<file path="config.mk">
export PLATFORM = asap7
export DESIGN_NAME = mult_div_ctrl
export DESIGN_NICKNAME = d
export VERILOG_FILES = /design/src/rtl/mult_div_ctrl.sv
export SDC_FILE = /design/constraint.sdc
export NUM_CORES = 1
export LEC_CHECK = 0
export ABC_AREA = 1
export BUFFER_PORTS_ARGS = -buffer_cell BUFx2_ASAP7_75t_R
export CAP_MARGIN = 0
export CELL_PAD_IN_SITES_DETAIL_PLACEMENT = 1
export CELL_PAD_IN_SITES_GLOBAL_PLACEMENT = 2
export CORE_MARGIN = 1
export CORE_UTILIZATION = 44
export CORNER = BC
export DETAILED_ROUTE_END_ITERATION = 12
export GPL_TIMING_DRIVEN = 0
export MAX_ROUTING_LAYER = M5
export PLACE_DENSITY = 0.95
export RECOVER_POWER = 25
export SETUP_SLACK_MARGIN = 40.0
export SYNTH_ARGS = -nofsm -noshare
export SYNTH_HDL_FRONTEND = slang
export SYNTH_SLANG_ARGS = --single-unit
</file>
<file path="constraint.sdc">
# times in ps, capacitances in fF
create_clock -name clk -period 820 [get_ports clk]
set_clock_uncertainty 5 [all_clocks]
set_input_delay 82 -clock clk [delete_from_list [all_inputs] [get_ports clk]]
set_output_delay 82 -clock clk [all_outputs]
set_load 2 [all_outputs]
</file>
<file path="src/rtl/mult_div_ctrl.sv">
// Iterative signed multiply/divide sequencer: shift-add multiply or restoring
// divide on operand magnitudes, then sign fixup into the HI/LO registers.
module mult_div_ctrl #(
    parameter int WIDTH = 32
) (
    input  logic             clk,
    input  logic             reset,
    input  logic             start_mult,
    input  logic             start_div,
    input  logic [WIDTH-1:0] a,
    input  logic [WIDTH-1:0] b,
    output logic             busy,
    output logic             done,
    output logic             div_zero,
    output logic [WIDTH-1:0] hi,
    output logic [WIDTH-1:0] lo
);

    localparam int CW = $clog2(WIDTH);

    localparam logic [2:0] S_IDLE  = 3'd0;
    localparam logic [2:0] S_MULT  = 3'd1;
    localparam logic [2:0] S_DIV   = 3'd2;
    localparam logic [2:0] S_FIXUP = 3'd3;
    localparam logic [2:0] S_DONE  = 3'd4;

    logic [2:0]         state_q, state_d;
    logic [CW-1:0]      cnt_q, cnt_d;
    logic [2*WIDTH-1:0] acc_q, acc_d;
    logic [WIDTH-1:0]   opnd_q, opnd_d;
    logic [WIDTH-1:0]   hi_q, hi_d;
    logic [WIDTH-1:0]   lo_q, lo_d;
    logic               sign_a_q, sign_a_d;
    logic               sign_b_q, sign_b_d;
    logic               is_div_q, is_div_d;
    logic               div_zero_q, div_zero_d;

    logic [WIDTH-1:0]   abs_a, abs_b;
    logic [WIDTH:0]     mult_sum;
    logic [WIDTH:0]     rem_sh;
    logic [WIDTH:0]     trial;
    logic [2*WIDTH-1:0] prod_fix;
    logic               last_step;
    logic               neg_res;

    // Magnitudes as unsigned values; the most negative input maps onto itself.
    assign abs_a = a[WIDTH-1] ? -a : a;
    assign abs_b = b[WIDTH-1] ? -b : b;

    // Multiply step: conditional add into the upper half with carry kept.
    assign mult_sum = acc_q[0] ? ({1'b0, acc_q[2*WIDTH-1:WIDTH]} + {1'b0, opnd_q})
                               : {1'b0, acc_q[2*WIDTH-1:WIDTH]};

    // Divide step: acc holds {rem, quot}; shift one dividend bit into rem.
    assign rem_sh = {acc_q[2*WIDTH-1:WIDTH], acc_q[WIDTH-1]};
    assign trial  = rem_sh - {1'b0, opnd_q};

    assign neg_res   = sign_a_q ^ sign_b_q;
    assign prod_fix  = neg_res ? -acc_q : acc_q;
    assign last_step = (cnt_q == CW'(WIDTH - 1));

    // NOTE: every next-state signal gets its hold value first so no path infers a latch.
    always_comb begin
        state_d    = state_q;
        cnt_d      = cnt_q;
        acc_d      = acc_q;
        opnd_d     = opnd_q;
        hi_d       = hi_q;
        lo_d       = lo_q;
        sign_a_d   = sign_a_q;
        sign_b_d   = sign_b_q;
        is_div_d   = is_div_q;
        div_zero_d = div_zero_q;

        case (state_q)
            S_IDLE: begin
                if (start_mult || start_div) begin
                    sign_a_d   = a[WIDTH-1];
                    sign_b_d   = b[WIDTH-1];
                    cnt_d      = '0;
                    div_zero_d = 1'b0;
                    if (start_mult) begin
                        state_d  = S_MULT;
                        is_div_d = 1'b0;
                        opnd_d   = abs_a;
                        acc_d    = {{WIDTH{1'b0}}, abs_b};
                    end else if (b == '0) begin
                        state_d    = S_DONE;
                        is_div_d   = 1'b1;
                        div_zero_d = 1'b1;
                    end else begin
                        state_d  = S_DIV;
                        is_div_d = 1'b1;
                        opnd_d   = abs_b;
                        acc_d    = {{WIDTH{1'b0}}, abs_a};
                    end
                end
            end
            S_MULT: begin
                acc_d = {mult_sum, acc_q[WIDTH-1:1]};
                cnt_d = cnt_q + CW'(1);
                if (last_step) state_d = S_FIXUP;
            end
            S_DIV: begin
                if (!trial[WIDTH]) acc_d = {trial[WIDTH-1:0], acc_q[WIDTH-2:0], 1'b1};
                else               acc_d = {rem_sh[WIDTH-1:0], acc_q[WIDTH-2:0], 1'b0};
                cnt_d = cnt_q + CW'(1);
                if (last_step) state_d = S_FIXUP;
            end
            S_FIXUP: begin
                if (is_div_q) begin
                    lo_d = neg_res  ? -acc_q[WIDTH-1:0] : acc_q[WIDTH-1:0];
                    hi_d = sign_a_q ? -acc_q[2*WIDTH-1:WIDTH] : acc_q[2*WIDTH-1:WIDTH];
                end else begin
                    hi_d = prod_fix[2*WIDTH-1:WIDTH];
                    lo_d = prod_fix[WIDTH-1:0];
                end
                state_d = S_DONE;
            end
            S_DONE:  state_d = S_IDLE;
            default: state_d = S_IDLE;
        endcase
    end

    // NOTE: state registers use non-blocking assignments so all flops update together.
    always_ff @(posedge clk or negedge reset) begin
        if (!reset) begin
            state_q    <= S_IDLE;
            cnt_q      <= '0;
            acc_q      <= '0;
            opnd_q     <= '0;
            hi_q       <= '0;
            lo_q       <= '0;
            sign_a_q   <= 1'b0;
            sign_b_q   <= 1'b0;
            is_div_q   <= 1'b0;
            div_zero_q <= 1'b0;
        end else begin
            state_q    <= state_d;
            cnt_q      <= cnt_d;
            acc_q      <= acc_d;
            opnd_q     <= opnd_d;
            hi_q       <= hi_d;
            lo_q       <= lo_d;
            sign_a_q   <= sign_a_d;
            sign_b_q   <= sign_b_d;
            is_div_q   <= is_div_d;
            div_zero_q <= div_zero_d;
        end
    end

    assign busy     = (state_q != S_IDLE);
    assign done     = (state_q == S_DONE);
    assign div_zero = div_zero_q;
    assign hi       = hi_q;
    assign lo       = lo_q;

endmodule

</file>
<file path="asap7_excerpts/config.mk">
# Excerpt of asap7/config.mk
# A value set with ?= is a default, which the design's own settings replace.
export DONT_USE_CELLS          = *x1p*_ASAP7* *xp*_ASAP7*
export DONT_USE_CELLS          += SDF* ICG*
export IO_PLACER_H             ?= M4
export IO_PLACER_V             ?= M5
export MIN_ROUTING_LAYER       ?= M2
export MIN_CLK_ROUTING_LAYER   ?= M4
export MAX_ROUTING_LAYER       ?= M7
</file>
<file path="asap7_excerpts/tech.lef">
# Excerpt of asap7/lef/asap7_tech_1x_201209.lef
LAYER M1
  TYPE ROUTING ;
  DIRECTION VERTICAL ;
  PITCH 0.036 ;
  WIDTH 0.018 ;
END M1
LAYER M2
  TYPE ROUTING ;
  DIRECTION HORIZONTAL ;
  WIDTH 0.018 ;
  PITCH 0.045 0.036 ;
END M2
LAYER M3
  TYPE ROUTING ;
  DIRECTION VERTICAL ;
  PITCH 0.036 ;
  WIDTH 0.018 ;
END M3
LAYER M4
  TYPE ROUTING ;
  DIRECTION HORIZONTAL ;
  PITCH 0.048 ;
  WIDTH 0.024 ;
END M4
LAYER M5
  TYPE ROUTING ;
  DIRECTION VERTICAL ;
  PITCH 0.048 ;
  WIDTH 0.024 ;
END M5
LAYER M6
  TYPE ROUTING ;
  DIRECTION HORIZONTAL ;
  PITCH 0.064 ;
  WIDTH 0.032 ;
END M6
LAYER M7
  TYPE ROUTING ;
  DIRECTION VERTICAL ;
  PITCH 0.064 ;
  WIDTH 0.032 ;
  TYPE ROUTING ;
  DIRECTION VERTICAL ;
END M7
# Excerpt of asap7/lef/asap7sc7p5t_28_R_1x_220121a.lef
SITE asap7sc7p5t
  CLASS CORE ;
  SIZE 0.054 BY 0.270 ;
END asap7sc7p5t
</file>
<file path="asap7_excerpts/setRC.tcl">
# Excerpt of asap7/setRC.tcl
# Resistance in kohm and capacitance in fF, per um of wire. Final timing uses extracted values instead.
set_layer_rc -layer M2 -resistance 4.62311E-02 -capacitance 1.84542E-01
set_layer_rc -layer M3 -resistance 3.63251E-02 -capacitance 1.53955E-01
set_layer_rc -layer M4 -resistance 2.03083E-02 -capacitance 1.89434E-01
set_layer_rc -layer M5 -resistance 1.93005E-02 -capacitance 1.71593E-01
set_layer_rc -layer M6 -resistance 1.18619E-02 -capacitance 1.76146E-01
set_layer_rc -layer M7 -resistance 1.25311E-02 -capacitance 1.47030E-01
set_wire_rc -signal -resistance 3.23151E-02 -capacitance 1.73323E-01
set_wire_rc -clock -resistance 5.13971E-02 -capacitance 1.44549E-01
</file>
<file path="asap7_excerpts/cells.lib">
/* An excerpt, not the whole library; the values are those that the flow read. Cells: for some kinds
   of gate, the type with the most instances after synthesis (run 1). Some cells of the worst setup
   path after layout (run 1) are included. Some of that path's arcs have their delay table, in full.
   Of an arc's conditions, only those that set its delay on the path are kept. Units and nominal
   conditions, the same in each file, are given once. Everything else is left out. */
/* asap7/lib/NLDM/asap7sc7p5t_AO_RVT_FF_nldm_211120.lib.gz */
library (asap7sc7p5t_AO_RVT_FF_nldm_211120) {
  delay_model : table_lookup;
  capacitive_load_unit (1,ff);
  leakage_power_unit : "1pW";
  time_unit : "1ps";
  voltage_unit : "1V";
  input_threshold_pct_fall : 50;
  input_threshold_pct_rise : 50;
  nom_temperature : 0;
  nom_voltage : 0.77;
  output_threshold_pct_fall : 50;
  output_threshold_pct_rise : 50;
  slew_lower_threshold_pct_fall : 10;
  slew_lower_threshold_pct_rise : 10;
  slew_upper_threshold_pct_fall : 90;
  slew_upper_threshold_pct_rise : 90;
  operating_conditions (PVT_0P77V_0C) {
    process : 1;
    temperature : 0;
    voltage : 0.77;
  }
  cell (AO21x1_ASAP7_75t_R) {
    area : 0.08748;
    leakage_power () {
      value : 82.0151;
    }
    pin (Y) {
      direction : output;
      function : "(A1 * A2) + (B)";
      max_capacitance : 46.08;
    }
    pin (A1) {
      direction : input;
      capacitance : 0.620008;
    }
    pin (A2) {
      direction : input;
      capacitance : 0.634173;
    }
    pin (B) {
      direction : input;
      capacitance : 0.634463;
    }
  }
}
/* asap7/lib/NLDM/asap7sc7p5t_INVBUF_RVT_FF_nldm_220122.lib.gz */
library (asap7sc7p5t_INVBUF_RVT_FF_nldm_211120) {
  lu_table_template (delay_template_7x7_x1) {
    variable_1 : input_net_transition;
    variable_2 : total_output_net_capacitance;
  }
  cell (BUFx12f_ASAP7_75t_R) {
    area : 0.26244;
    pin (Y) {
      direction : output;
      function : "A";
      max_capacitance : 368.64;
      timing () {
        related_pin : "A";
        timing_sense : positive_unate;
        timing_type : combinational;
        cell_fall (delay_template_7x7_x1) {
          index_1 ("5, 10, 20, 40, 80, 160, 320");
          index_2 ("5.76, 11.52, 23.04, 46.08, 92.16, 184.32, 368.64");
          values ( \
            "12.252, 13.9989, 16.9135, 22.1278, 31.9075, 51.2091, 89.6831", \
            "13.8548, 15.603, 18.5397, 23.7199, 33.5404, 52.8436, 91.3182", \
            "16.8647, 18.6264, 21.5805, 26.7748, 36.5894, 55.8234, 94.3049", \
            "21.2243, 23.0763, 26.1282, 31.413, 41.3017, 60.529, 99.0054", \
            "27.3667, 29.3252, 32.5475, 37.9913, 47.9343, 67.343, 105.668", \
            "35.987, 38.1467, 41.6004, 47.2449, 57.2506, 76.5994, 115.15", \
            "48.4865, 50.9096, 54.6943, 60.816, 71.0482, 90.4158, 128.824" \
          );
        }
      }
    }
    pin (A) {
      direction : input;
      capacitance : 2.60175;
    }
  }
  cell (INVx1_ASAP7_75t_R) {
    area : 0.04374;
    leakage_power () {
      value : 32.6162;
    }
    pin (Y) {
      direction : output;
      function : "!A";
      max_capacitance : 46.08;
      timing () {
        related_pin : "A";
        timing_sense : negative_unate;
        timing_type : combinational;
        cell_fall (delay_template_7x7_x1) {
          index_1 ("5, 10, 20, 40, 80, 160, 320");
          index_2 ("0.72, 1.44, 2.88, 5.76, 11.52, 23.04, 46.08");
          values ( \
            "4.69356, 6.37879, 9.72935, 16.3992, 29.7051, 56.2699, 109.458", \
            "5.91043, 7.93671, 11.3697, 17.9746, 31.2557, 57.8164, 110.967", \
            "7.4414, 10.1602, 14.3589, 21.2492, 34.4354, 61.0358, 114.182", \
            "9.35102, 13.0167, 18.6943, 27.2499, 40.9069, 67.4718, 120.526", \
            "11.6061, 16.525, 24.021, 35.6269, 53.035, 80.1167, 133.667", \
            "14.0438, 20.6049, 30.6629, 45.8437, 69.4384, 104.651, 159.314", \
            "15.9662, 24.7547, 38.2493, 58.9832, 90.5531, 137.12, 207.424" \
          );
        }
      }
    }
    pin (A) {
      direction : input;
      capacitance : 0.683716;
    }
  }
}
/* asap7/lib/NLDM/asap7sc7p5t_OA_RVT_FF_nldm_211120.lib.gz */
library (asap7sc7p5t_OA_RVT_FF_nldm_211120) {
  lu_table_template (delay_template_7x7_x1) {
    variable_1 : input_net_transition;
    variable_2 : total_output_net_capacitance;
  }
  cell (OAI21x1_ASAP7_75t_R) {
    area : 0.11664;
    leakage_power () {
      value : 91.5746;
    }
    pin (Y) {
      direction : output;
      function : "(!A1 * !A2) + (!B)";
      max_capacitance : 46.08;
      timing () {
        related_pin : "B";
        timing_sense : negative_unate;
        timing_type : combinational;
        when : "(!A1 * A2)";
        cell_fall (delay_template_7x7_x1) {
          index_1 ("5, 10, 20, 40, 80, 160, 320");
          index_2 ("0.72, 1.44, 2.88, 5.76, 11.52, 23.04, 46.08");
          values ( \
            "6.41503, 7.94793, 10.8912, 16.7177, 28.2227, 51.147, 97.0031", \
            "7.78411, 9.36725, 12.2977, 18.1639, 29.6751, 52.5956, 98.4508", \
            "9.66994, 11.7389, 15.2334, 21.1872, 32.652, 55.5896, 101.466", \
            "12.1052, 14.8063, 19.3571, 26.8192, 38.8282, 61.7045, 107.501", \
            "15.1958, 18.5703, 24.6103, 34.2527, 49.8587, 74.4561, 119.809", \
            "19.0765, 23.6156, 31.3625, 44.044, 64.2325, 95.8091, 145.462", \
            "23.9002, 29.6323, 39.6863, 56.1053, 82.5741, 124.173, 187.561" \
          );
        }
      }
    }
    pin (A1) {
      direction : input;
      capacitance : 1.23921;
    }
    pin (A2) {
      direction : input;
      capacitance : 1.07892;
    }
    pin (B) {
      direction : input;
      capacitance : 1.37889;
    }
  }
}
/* asap7/lib/NLDM/asap7sc7p5t_SIMPLE_RVT_FF_nldm_211120.lib.gz */
library (asap7sc7p5t_SIMPLE_RVT_FF_nldm_250407) {
  cell (NAND2x1_ASAP7_75t_R) {
    area : 0.08748;
    cell_leakage_power : 73.0228;
    leakage_power () {
      value : 73.0228;
    }
    pin (Y) {
      direction : output;
      function : "(!A) + (!B)";
      max_capacitance : 46.08;
    }
    pin (A) {
      direction : input;
      capacitance : 1.07898;
    }
    pin (B) {
      direction : input;
      capacitance : 1.08055;
    }
  }
  cell (NOR2x1_ASAP7_75t_R) {
    area : 0.08748;
    cell_leakage_power : 45.8729;
    leakage_power () {
      value : 45.8729;
    }
    pin (Y) {
      direction : output;
      function : "(!A * !B)";
      max_capacitance : 46.08;
    }
    pin (A) {
      direction : input;
      capacitance : 1.08944;
    }
    pin (B) {
      direction : input;
      capacitance : 1.10419;
    }
  }
}
</file>
Yosys cells after proc, flatten, opt, wreduce, memory -nomap -nowiden

Cells that the tools add are included.
Widths: inputs -> output; s select.

Register bits after elaboration: 172
Input bits: 68
Output and inout bits: 67
Word-level logic and storage cells: 65

Add/sub/neg operators: 8
Equal/unequal tests: 9
Muxes and demuxes: 25
Bitwise gates (word level): 1
Reduce and logical (&&, ||, !) cells: 12

Operators by type and width:

| operator            | count |
|---|---|
| $mux 64             | 5 |
| $mux 32             | 8 |
| $pmux 64 s3         | 1 |
| $neg 32->32         | 4 |
| $neg 64->64         | 1 |
| $add 32x32->33      | 1 |
| $mux 33             | 1 |
| $sub 33x32->33      | 1 |
| $logic_not 32->1    | 1 |
| $mux 3              | 4 |
| $pmux 5 s2          | 1 |
| $pmux 3 s3          | 1 |
| $eq 3x2->1 const B  | 2 |
| $reduce_and 2->1    | 3 |
| $reduce_and 3->1    | 2 |
| $reduce_bool 3->1   | 2 |
| $add 5x1->5 const B | 1 |
| $eq 5x5->1 const B  | 1 |
| $mux 5              | 1 |
| $ne 2x2->1 const B  | 2 |
| $eq 3x1->1 const B  | 1 |
| $eq 3x3->1 const B  | 1 |
| $logic_not 3->1     | 1 |
| $mux 1              | 3 |
| 6 further kinds     | 6 |

Logic depth before layout (Yosys ltp)

Gate-level depths: netlist (run 1).

Depth after elaboration: 6
Depth in mapped cells: 16
Gate-level depth less buffers: 15

Worst setup path after synthesis (run 1)

Ideal clock, no wire load.

Kind: in2reg
Start point: input port b[2]
End point: register acc_q[11]
Setup time: 14.7 ps
Data arrival time: 283.3 ps
Required time: 800.3 ps
Path slack: 517.0 ps
Stages: 14
Path buffers: 2
Cell sequence: NOR2x1 > NAND2x2 > NOR2x2 > NAND3x2 > NOR2x2 > NAND2x2 > NOR2x2 > NAND3x2 > OR2x2 > NAND2x1 > BUFx6f > BUFx6f > NAND2x1 > OA21x2

Cells in the longest elaborated chain, start to end: 5
Elaborated cells on any way between the ends: 8
Those cells by class: 1 x add/sub; 1 x eq/ne; 4 x mux; 2 x reduce/logical

Ends and longest elaborated chain:

| what                   | line | source |
|---|---|---|
| start: declaration     | 11   | `input logic [WIDTH-1:0] b,` |
| $neg 32->32            | 48   | `assign abs_b = b[WIDTH-1] ? -b : b;` |
| $mux 32                | 48   |  |
| $mux 64                | 82   | `if (start_mult) begin` |
| $mux 64                | 77   | `if (start_mult \|\| start_div) begin` |
| $pmux 64 s3            | 75   | `case (state_q)` |
| end signal: assignment | 130  | `acc_q <= '0;` |
| end signal: assignment | 141  | `acc_q <= acc_d;` |
| end: declaration       | 29   | `logic [2*WIDTH-1:0] acc_q, acc_d;` |

Several ways; a longest one is shown, not always the timed one. The select of a mux whose other input is x is not followed.
A chain may end at the register's enable or synchronous reset.

Final worst setup path (run 1)

Start point: register acc_q[32]
End point: register acc_q[58]

Cells in the longest elaborated chain, start to end: 3
Elaborated cells on any way between the ends: 5
Those cells by class: 2 x add/sub; 3 x mux

Ends and longest elaborated chain:

| what                                             | line |
|---|---|
| $sub 33x32->33 or $add 32x32->33 (tied branches) | 56, 51 |
| $mux 64 or $mux 33 (tied branches)               | 105, 51 |
| $pmux 64 s3 (*)                                  | 75 |

Mark *: on every way between the ends. The rest lies on a longest branch, timed or not.

Cells and area after synthesis (run 1), for the excerpt's cell types

Instances and area:

| cell                          | count | area of all instances (µm²) |
|---|---|---|
| INVx1                         | 354   | 15.484 |
| NOR2x1                        | 330   | 28.868 |
| NAND2x1                       | 280   | 24.494 |
| AO21x1                        | 229   | 20.033 |
| OAI21x1                       | 185   | 21.578 |
| BUFx12f                       | 2     | 0.525 |
| types not in the excerpt (37) | 1236  | 189.613 |
| all cells                     | 2616  | 300.596 |

Worst setup path after layout (run 1), arc by arc

Extracted parasitics: loads include the wires, and delays are computed at the effective capacitance, not at the whole load.

Kind: reg2reg
Clock arrival at the launching flip-flop: 65.1 ps

Arcs:

| cell        | pins      | edges        | input wire delay (ps) | input slew (ps) | fanout | output load (fF) | cell delay (ps) |
|---|---|---|---|---|---|---|---|
| DFFASRHQNx1 | CLK -> QN | rise -> rise | 0.0                   | 15.3            | 1      | 0.65             | 39.5 |
| BUFx2       | A -> Y    | rise -> rise | 0.0                   | 12.6            | 9      | 10.30            | 26.8 |
| INVx1       | A -> Y    | rise -> fall | 2.0                   | 35.8            | 5      | 7.75             | 29.7 |
| FAx1        | A -> CON  | fall -> rise | 2.0                   | 46.7            | 2      | 2.07             | 30.6 |
| INVx1       | A -> Y    | rise -> fall | 0.1                   | 47.4            | 1      | 1.23             | 12.5 |
| NAND2x1     | A -> Y    | fall -> rise | 0.1                   | 15.9            | 1      | 1.14             | 12.4 |
| AOI21x1     | A2 -> Y   | rise -> fall | 0.1                   | 13.6            | 3      | 3.55             | 13.3 |
| NAND2x1     | B -> Y    | fall -> rise | 0.4                   | 21.7            | 2      | 2.41             | 16.1 |
| AOI21x1     | A2 -> Y   | rise -> fall | 0.3                   | 20.5            | 4      | 4.85             | 17.1 |
| INVx1       | A -> Y    | fall -> rise | 0.6                   | 28.0            | 1      | 1.18             | 11.9 |
| AOI21x1     | A2 -> Y   | rise -> fall | 0.1                   | 14.1            | 2      | 2.37             | 11.1 |
| OAI21x1     | A2 -> Y   | fall -> rise | 0.1                   | 16.7            | 2      | 4.48             | 19.7 |
| NAND2x2     | A -> Y    | rise -> fall | 1.0                   | 33.0            | 6      | 12.35            | 21.3 |
| BUFx12f     | A -> Y    | fall -> fall | 2.3                   | 39.3            | 10     | 18.23            | 22.2 |
| NAND2x1     | A -> Y    | fall -> rise | 6.8                   | 26.0            | 1      | 1.46             | 16.2 |
| OAI21x1     | B -> Y    | rise -> fall | 0.1                   | 17.6            | 1      | 1.29             | 10.7 |
| AOI21x1     | A2 -> Y   | fall -> rise | 0.1                   | 16.0            | 1      | 0.86             | 10.2 |

Data arrival time: 402.7 ps
Required time: 861.4 ps
Path slack: 458.6 ps

==> flow_summary.ini, run 1 <==
[status]
outcome = finished, final reports clean

[floorplanning]
core_um2 = 676
die-area_um2 = 792
die_h_um = 28.1
design.portCount = 135
core.rowCount = 96
start_util = 0.445
fp.dieW_um = 28.1

[setup_path]
timing.rr.end = acc_q[58]
cp_max_fo = 10
critical_path_required_ps = 861
reg2reg_depth = 16
r2r_start = acc_q[32]
ff2ff_setup_slack_ps = 459
setup.worst_path.end_class = flop
critical_path.startpoint_type = flop
crit_arrival_ps = 403
worstSetupPathType = reg -> reg

[clock_network]
clk_pin_slew_ps = 15
clk_latency_ps = 66
ctsLongestPathBuffers = 2
cts-root-buf = BUFx8
htree_levels = 4
cts_setup_buffers = 0
postCtsHoldBufs = 0
cts_tree = built
ctsResizeCount = 0
cts_made_buffers = 17
clkSinkCount = 172

[final_layout]
layout_commonest_cell = INVx1
layout.cells.non_filler = 3193
drive_gt1_frac = 0.274
finalInstanceArea_um2 = 334
fin_nets = 3009
area_delta_synth_final_pct = 11.1
n_antenna_cell = 0
final_cell_mix = INVx1 (354), NOR2x1 (330), NAND2x1 (280)

[route]
vias = 24000
wirelength_mm = 9.00
drt_drc_violations_left = 0
m2Wirelength_mm = 3.42
dr_wl_m3_mm = 4.39
drt_pass1_iterations = 4
viasPerCell = 7.51
antenna_left = 0
wl_per_cell_um = 2.82
drt_iter0_markers = 396
wl_m4_um = 892

[logic_synthesis]
yosysWarnings = 1
ys_ff_latch = 172
syn_inst = 2616
yosysSeqAreaShare = 0.217
yosysUniqueCellTypes = 43
syn_area_per_cell_um2 = 0.115
synth_flop_cell = DFFASRHQNx1
async_flop_share = 1.00
netlist_area_um2 = 301

[placed_design]
io_buffers = 131
gp_congestion = 0.735
dpl.hpwl_mm = 7.70
dpl_cell_area_um2 = 325
dp.cells = 3161

[grt]
grt-ovfl-total = 0
grt_max_degree = 69
grt_usage = 0.177
grt_pass1_wl_mm = 13.3
first_global_vias = 22500

[timing]
setup_viol = 0
rsz0062_at_grt = false
finalSetupTns_ps = 0
max_freq_ghz = 2.77
hold_viol = 0
finalCritPeriodShare = 0.441
worst_pin_slew_ps = 266
period_minus_slack_ps = 361
slew_violations = 0
slew_headroom = 0.167

[min_path]
worstHoldPathType = in -> reg
min_path_cells = 4
min_from = start_div
worstHoldEndpoint = state_q[1]

[flow_run]
cap_violations = 0
[routing by layer]
| layer | track usage | share of wire |
|---|---|---|
| M4 | 0.0305 | 0.099 |
| M7 | - | 0 |
| M2 | 0.323 | 0.38 |
| M6 | - | 0 |
| M3 | 0.277 | 0.49 |
| M5 | 0.0336 | 0.034 |
[worst max-delay path, stage by stage (launching register included)]
cell and delay (ps):
DFFASRHQNx1 40, BUFx2 27, INVx1 30, FAx1 31
INVx1 12, NAND2x1 12, AOI21x1 13, NAND2x1 16
AOI21x1 17, INVx1 12, AOI21x1 11, OAI21x1 20
NAND2x2 21, BUFx12f 22, NAND2x1 16, OAI21x1 11
AOI21x1 10
[cell usage after synthesis, types with 5 or more instances]
| library cell | n | area, um^2 |
|---|---|---|
| AND4x1 | 29 | 2.96 |
| XOR2x2 | 143 | 22.9 |
| INVx2 | 10 | 0.583 |
| BUFx4f | 8 | 0.933 |
| OA21x2 | 55 | 5.61 |
| DFFASRHQNx1 | 172 | 65.2 |
| AOI22x1 | 13 | 1.90 |
| NAND2x2 | 20 | 2.92 |
| NOR3x1 | 9 | 1.44 |
| BUFx3 | 20 | 1.75 |
| BUFx6f | 15 | 2.19 |
| OR4x1 | 14 | 1.43 |
| NOR2x2 | 14 | 2.04 |
| XNOR2x1 | 7 | 1.22 |
| OAI22x1 | 11 | 1.60 |
| OR2x2 | 20 | 1.75 |
| AND3x1 | 47 | 4.11 |
| INVx1 | 354 | 15.5 |
| NAND3x1 | 23 | 3.69 |
| MAJx2 | 19 | 2.49 |
| AND2x2 | 168 | 14.7 |
| AO32x1 | 30 | 3.50 |
| AOI21x1 | 216 | 25.2 |
| BUFx2 | 87 | 6.34 |
| NOR2x1 | 330 | 28.9 |
| XNOR2x2 | 56 | 8.98 |
| NAND2x1 | 280 | 24.5 |
| AND5x1 | 5 | 0.583 |
| AO21x1 | 229 | 20.0 |
| OAI21x1 | 185 | 21.6 |
[logic make-up after synthesis]
kind of cell | after synthesis | share of synthesized area
and+or+nand+nor | 968 | 0.300
DFF | 172 | 0.217
other | 1 | 0.000146
adders and majority gates | 21 | 0.00965
xor gates and xnor gates | 210 | 0.113
buffers and inverters | 499 | 0.0932
AOI/OAI and AO/OA | 745 | 0.267
[registers in the layout, indices dropped and copies added, names as in the netlist]
name	count
div_zero	1
acc_q	64
sign_b_q	1
hi	32
state_q	3
cnt_q	5
lo	32
is_div_q	1
opnd_q	32
sign_a_q	1
[worst max path at each step]
stage / cells after the start / start / endpoint / slack [ps]
floorplan: 14 / b[2] / acc_q[11] / 517
global placement: 14 / b[0] / acc_q[61] / 467
detailed placement: 14 / b[0] / acc_q[62] / 464
CTS: 16 / acc_q[32] / acc_q[63] / 465
global route: 16 / acc_q[32] / acc_q[63] / 447
finish: 16 / acc_q[32] / acc_q[58] / 459
[metrics by stage]
| step | worst slack (ps) | hold slack [ps] | util |
|---|---|---|---|
| 2_1_floorplan | 517 | 38.4 | - |
| 3_3_place_gp | 467 | 39.6 | 0.480 |
| 3_5_place_dp | 464 | 40.5 | 0.481 |
| 4_1_cts | 465 | 31.6 | 0.495 |
| 5_1_grt | 447 | 37.6 | 0.494 |
| 6_report | 459 | 40.4 | 0.494 |
[final cells by class]
class,count,area (um^2)
Buffer,132,11.7
Inverter,367,16.3
Clock buffer,19,5.77
Tie cell,172,7.52
Multi-Input combinational cell,1944,207
Clock inverter,13,3.50
Timing Repair Buffer,133,9.70
Tap cell,241,7.03
Fill cell,4997,342
Sequential cell,172,65.2
Power of run 1 is left out: the tool's default activity adds up to more than one toggle a clock period on the data nets, which glitch-free logic cannot reach.
==> run 2: changes to the inputs <==
CORE_UTILIZATION = 40   (was 44)
PLACE_DENSITY = 0.93   (was 0.95)
clock period = 370 ps   (was 820 ps; I/O delays follow)
==> run 2 against run 1 <==
Sequential cell count is the same. Worst setup slack lost 410 ps. Sequential share of layout area is essentially flat. Die area grew 9.3%. Clock-buffer cell count shrank 1. Utilization shrank 4.6 points. Wire length grew 1.0%. Register-to-register slack lost 410 ps. Maximum frequency grew 12%. Via count is essentially flat. Critical path depth is the same. Critical endpoint is now acc_q[63]. Largest cell class unchanged. Highest routed layer unchanged.
==> flow_summary.ini, run 2 (synthesized netlist as in run 1, its figures left out) <==
[timing]
finalCritPeriodShare = 0.872
slew_headroom = 0.143
setup_viol = 0
max_freq_ghz = 3.10
finalSetupTns_ps = 0
rsz0062_at_grt = true
slew_violations = 0
hold_viol = 0
worst_pin_slew_ps = 274
period_minus_slack_ps = 323

[setup_path]
crit_arrival_ps = 364
worstSetupPathDepth = 16
reg2reg_depth = 16
worstSetupPathType = reg -> reg
critical_path.startpoint_type = flop
ff2ff_setup_slack_ps = 47
critical_path_required_ps = 412
max_stage_delay_ps = 42
timing.rr.end = acc_q[63]
worst_path_dominant_cell_family = compound AO/OA/AOI/OAI gates
startpoint = acc_q[32]
crit_buf_inv = 5
slowest_stage = DFFASRHQNx1
setup.worst_path.end_class = flop
r2r_start = acc_q[32]
path_cells = BUFx6f -> INVx3 -> FAx1 -> INVx1 -> NAND2x1 -> AOI21x1 -> NAND2x1 -> AOI21x1 -> INVx1 -> AOI21x1 -> OAI21x1 -> NAND2x2 -> BUFx12f -> NAND2x1 -> OAI21x1 -> AOI21x1
path_common_cell = AOI21x1
cp_max_fo = 10

[final_layout]
final_cell_mix = INVx1 (351), NOR2x1 (330), NAND2x1 (279)
finalInstanceArea_um2 = 335
n_antenna_cell = 0
fin_nets = 3024
area_delta_synth_final_pct = 11.4
layout_commonest_cell = INVx1
largest_reg_flops = 64
layout.cells.non_filler = 3220
drive_gt1_frac = 0.279
regMostFlops = acc_q

[min_path]
worstHoldPathType = in -> reg
worstHoldEndpoint = state_q[1]
min_from = start_div
min_path_cells = 5

[route]
wirelength_mm = 9.09
drt_drc_violations_left = 0
drt_pass1_iterations = 4
antenna_left = 0
wl_m4_um = 816
wl_per_cell_um = 2.82
vias = 24000
dr_wl_m3_mm = 4.49
viasPerCell = 7.45
drt_iter0_markers = 331
m2Wirelength_mm = 3.52

[floorplanning]
die-area_um2 = 865
core.rowCount = 101
start_util = 0.403
fp.dieW_um = 29.4
core_um2 = 747
die_h_um = 29.4
design.portCount = 135

[clock_network]
cts-root-buf = BUFx8
clk_pin_slew_ps = 12
ctsLongestPathBuffers = 2
clkSinkCount = 172
cts_tree = built
htree_levels = 4
clk_latency_ps = 67
cts_made_buffers = 17

[grt]
grt_max_degree = 71
first_global_vias = 22600
grt_usage = 0.165
grt-ovfl-total = 0
grt_pass1_wl_mm = 13.4

[placed_design]
io_buffers = 131
dp.cells = 3173
dpl_cell_area_um2 = 326
gp_congestion = 0.732
dpl.hpwl_mm = 7.77

[status]
outcome = finished, final reports clean

[flow_run]
cap_violations = 0
-- run 2: changes by cell type in the layout (fill, tap and decap cells not counted), moves of 2 or more --
cell / delta
INVx1: -3
BUFx2: +4
INVx5: +5
CKINVDCx5p33: -2
INVx2: +2
BUFx12: -2
BUFx3: +9
-- run 2: how the worst max path moves through the flow --
stage	to
floorplan	acc_q[58]
global placement	acc_q[58]
detailed placement	acc_q[63]
CTS	acc_q[63]
global route	acc_q[63]
finish	acc_q[63]
-- run 2: per-stage QoR --
| stage | hold slack (ps) | setup slack (ps) | utilization |
|---|---|---|---|
| 2_1_floorplan | 15.1 | 68.6 | - |
| 3_3_place_gp | 39.6 | 25.8 | 0.435 |
| 3_5_place_dp | 40.7 | 22.4 | 0.436 |
| 4_1_cts | 0.967 | 41.5 | 0.448 |
| 5_1_grt | 4.32 | 37.8 | 0.449 |
| 6_report | 4.60 | 47.4 | 0.449 |
-- run 2: worst min-delay path, cell delays in order --
cell	delay, ps
BUFx2	10
BUFx2	13
NOR2x1	9
NOR2x1	11
AOI22x1	8
-- run 2: routing by layer --
| layer | part of all wire | global-route usage | vias to the layer above |
|---|---|---|---|
| M2 | 0.39 | 0.299 | 13600 |
| M1 | - | - | 8894 |
| M7 | 0 | - | - |
| M3 | 0.49 | 0.262 | 1364 |
| M5 | 0.029 | 0.0284 | 0 |
| M6 | 0 | - | 0 |
| M4 | 0.090 | 0.0246 | 141 |
-- run 2: what timing repair did --
action,4_1_cts,5_1_grt
hold buffers,7,0
setup buffers,2,6
resized for setup,2,7
hold endpoints to repair,40,0
setup endpoints to repair,30,33
pin swaps,1,6
gates cloned,0,0
-- run 2: final cells by class --
type / instances / area (um^2)
repair buffers: 148 / 10.9
fillers: 5198 / 412
inverters: 367 / 16.3
flip-flops and latches: 172 / 65.2
clock buffers: 18 / 5.48
well taps: 253 / 7.38
plain buffers: 132 / 11.8
multi-input cells: 1944 / 207
tie cells: 172 / 7.52
clock inverters: 14 / 2.83
Power of run 2 is left out for the same reason.
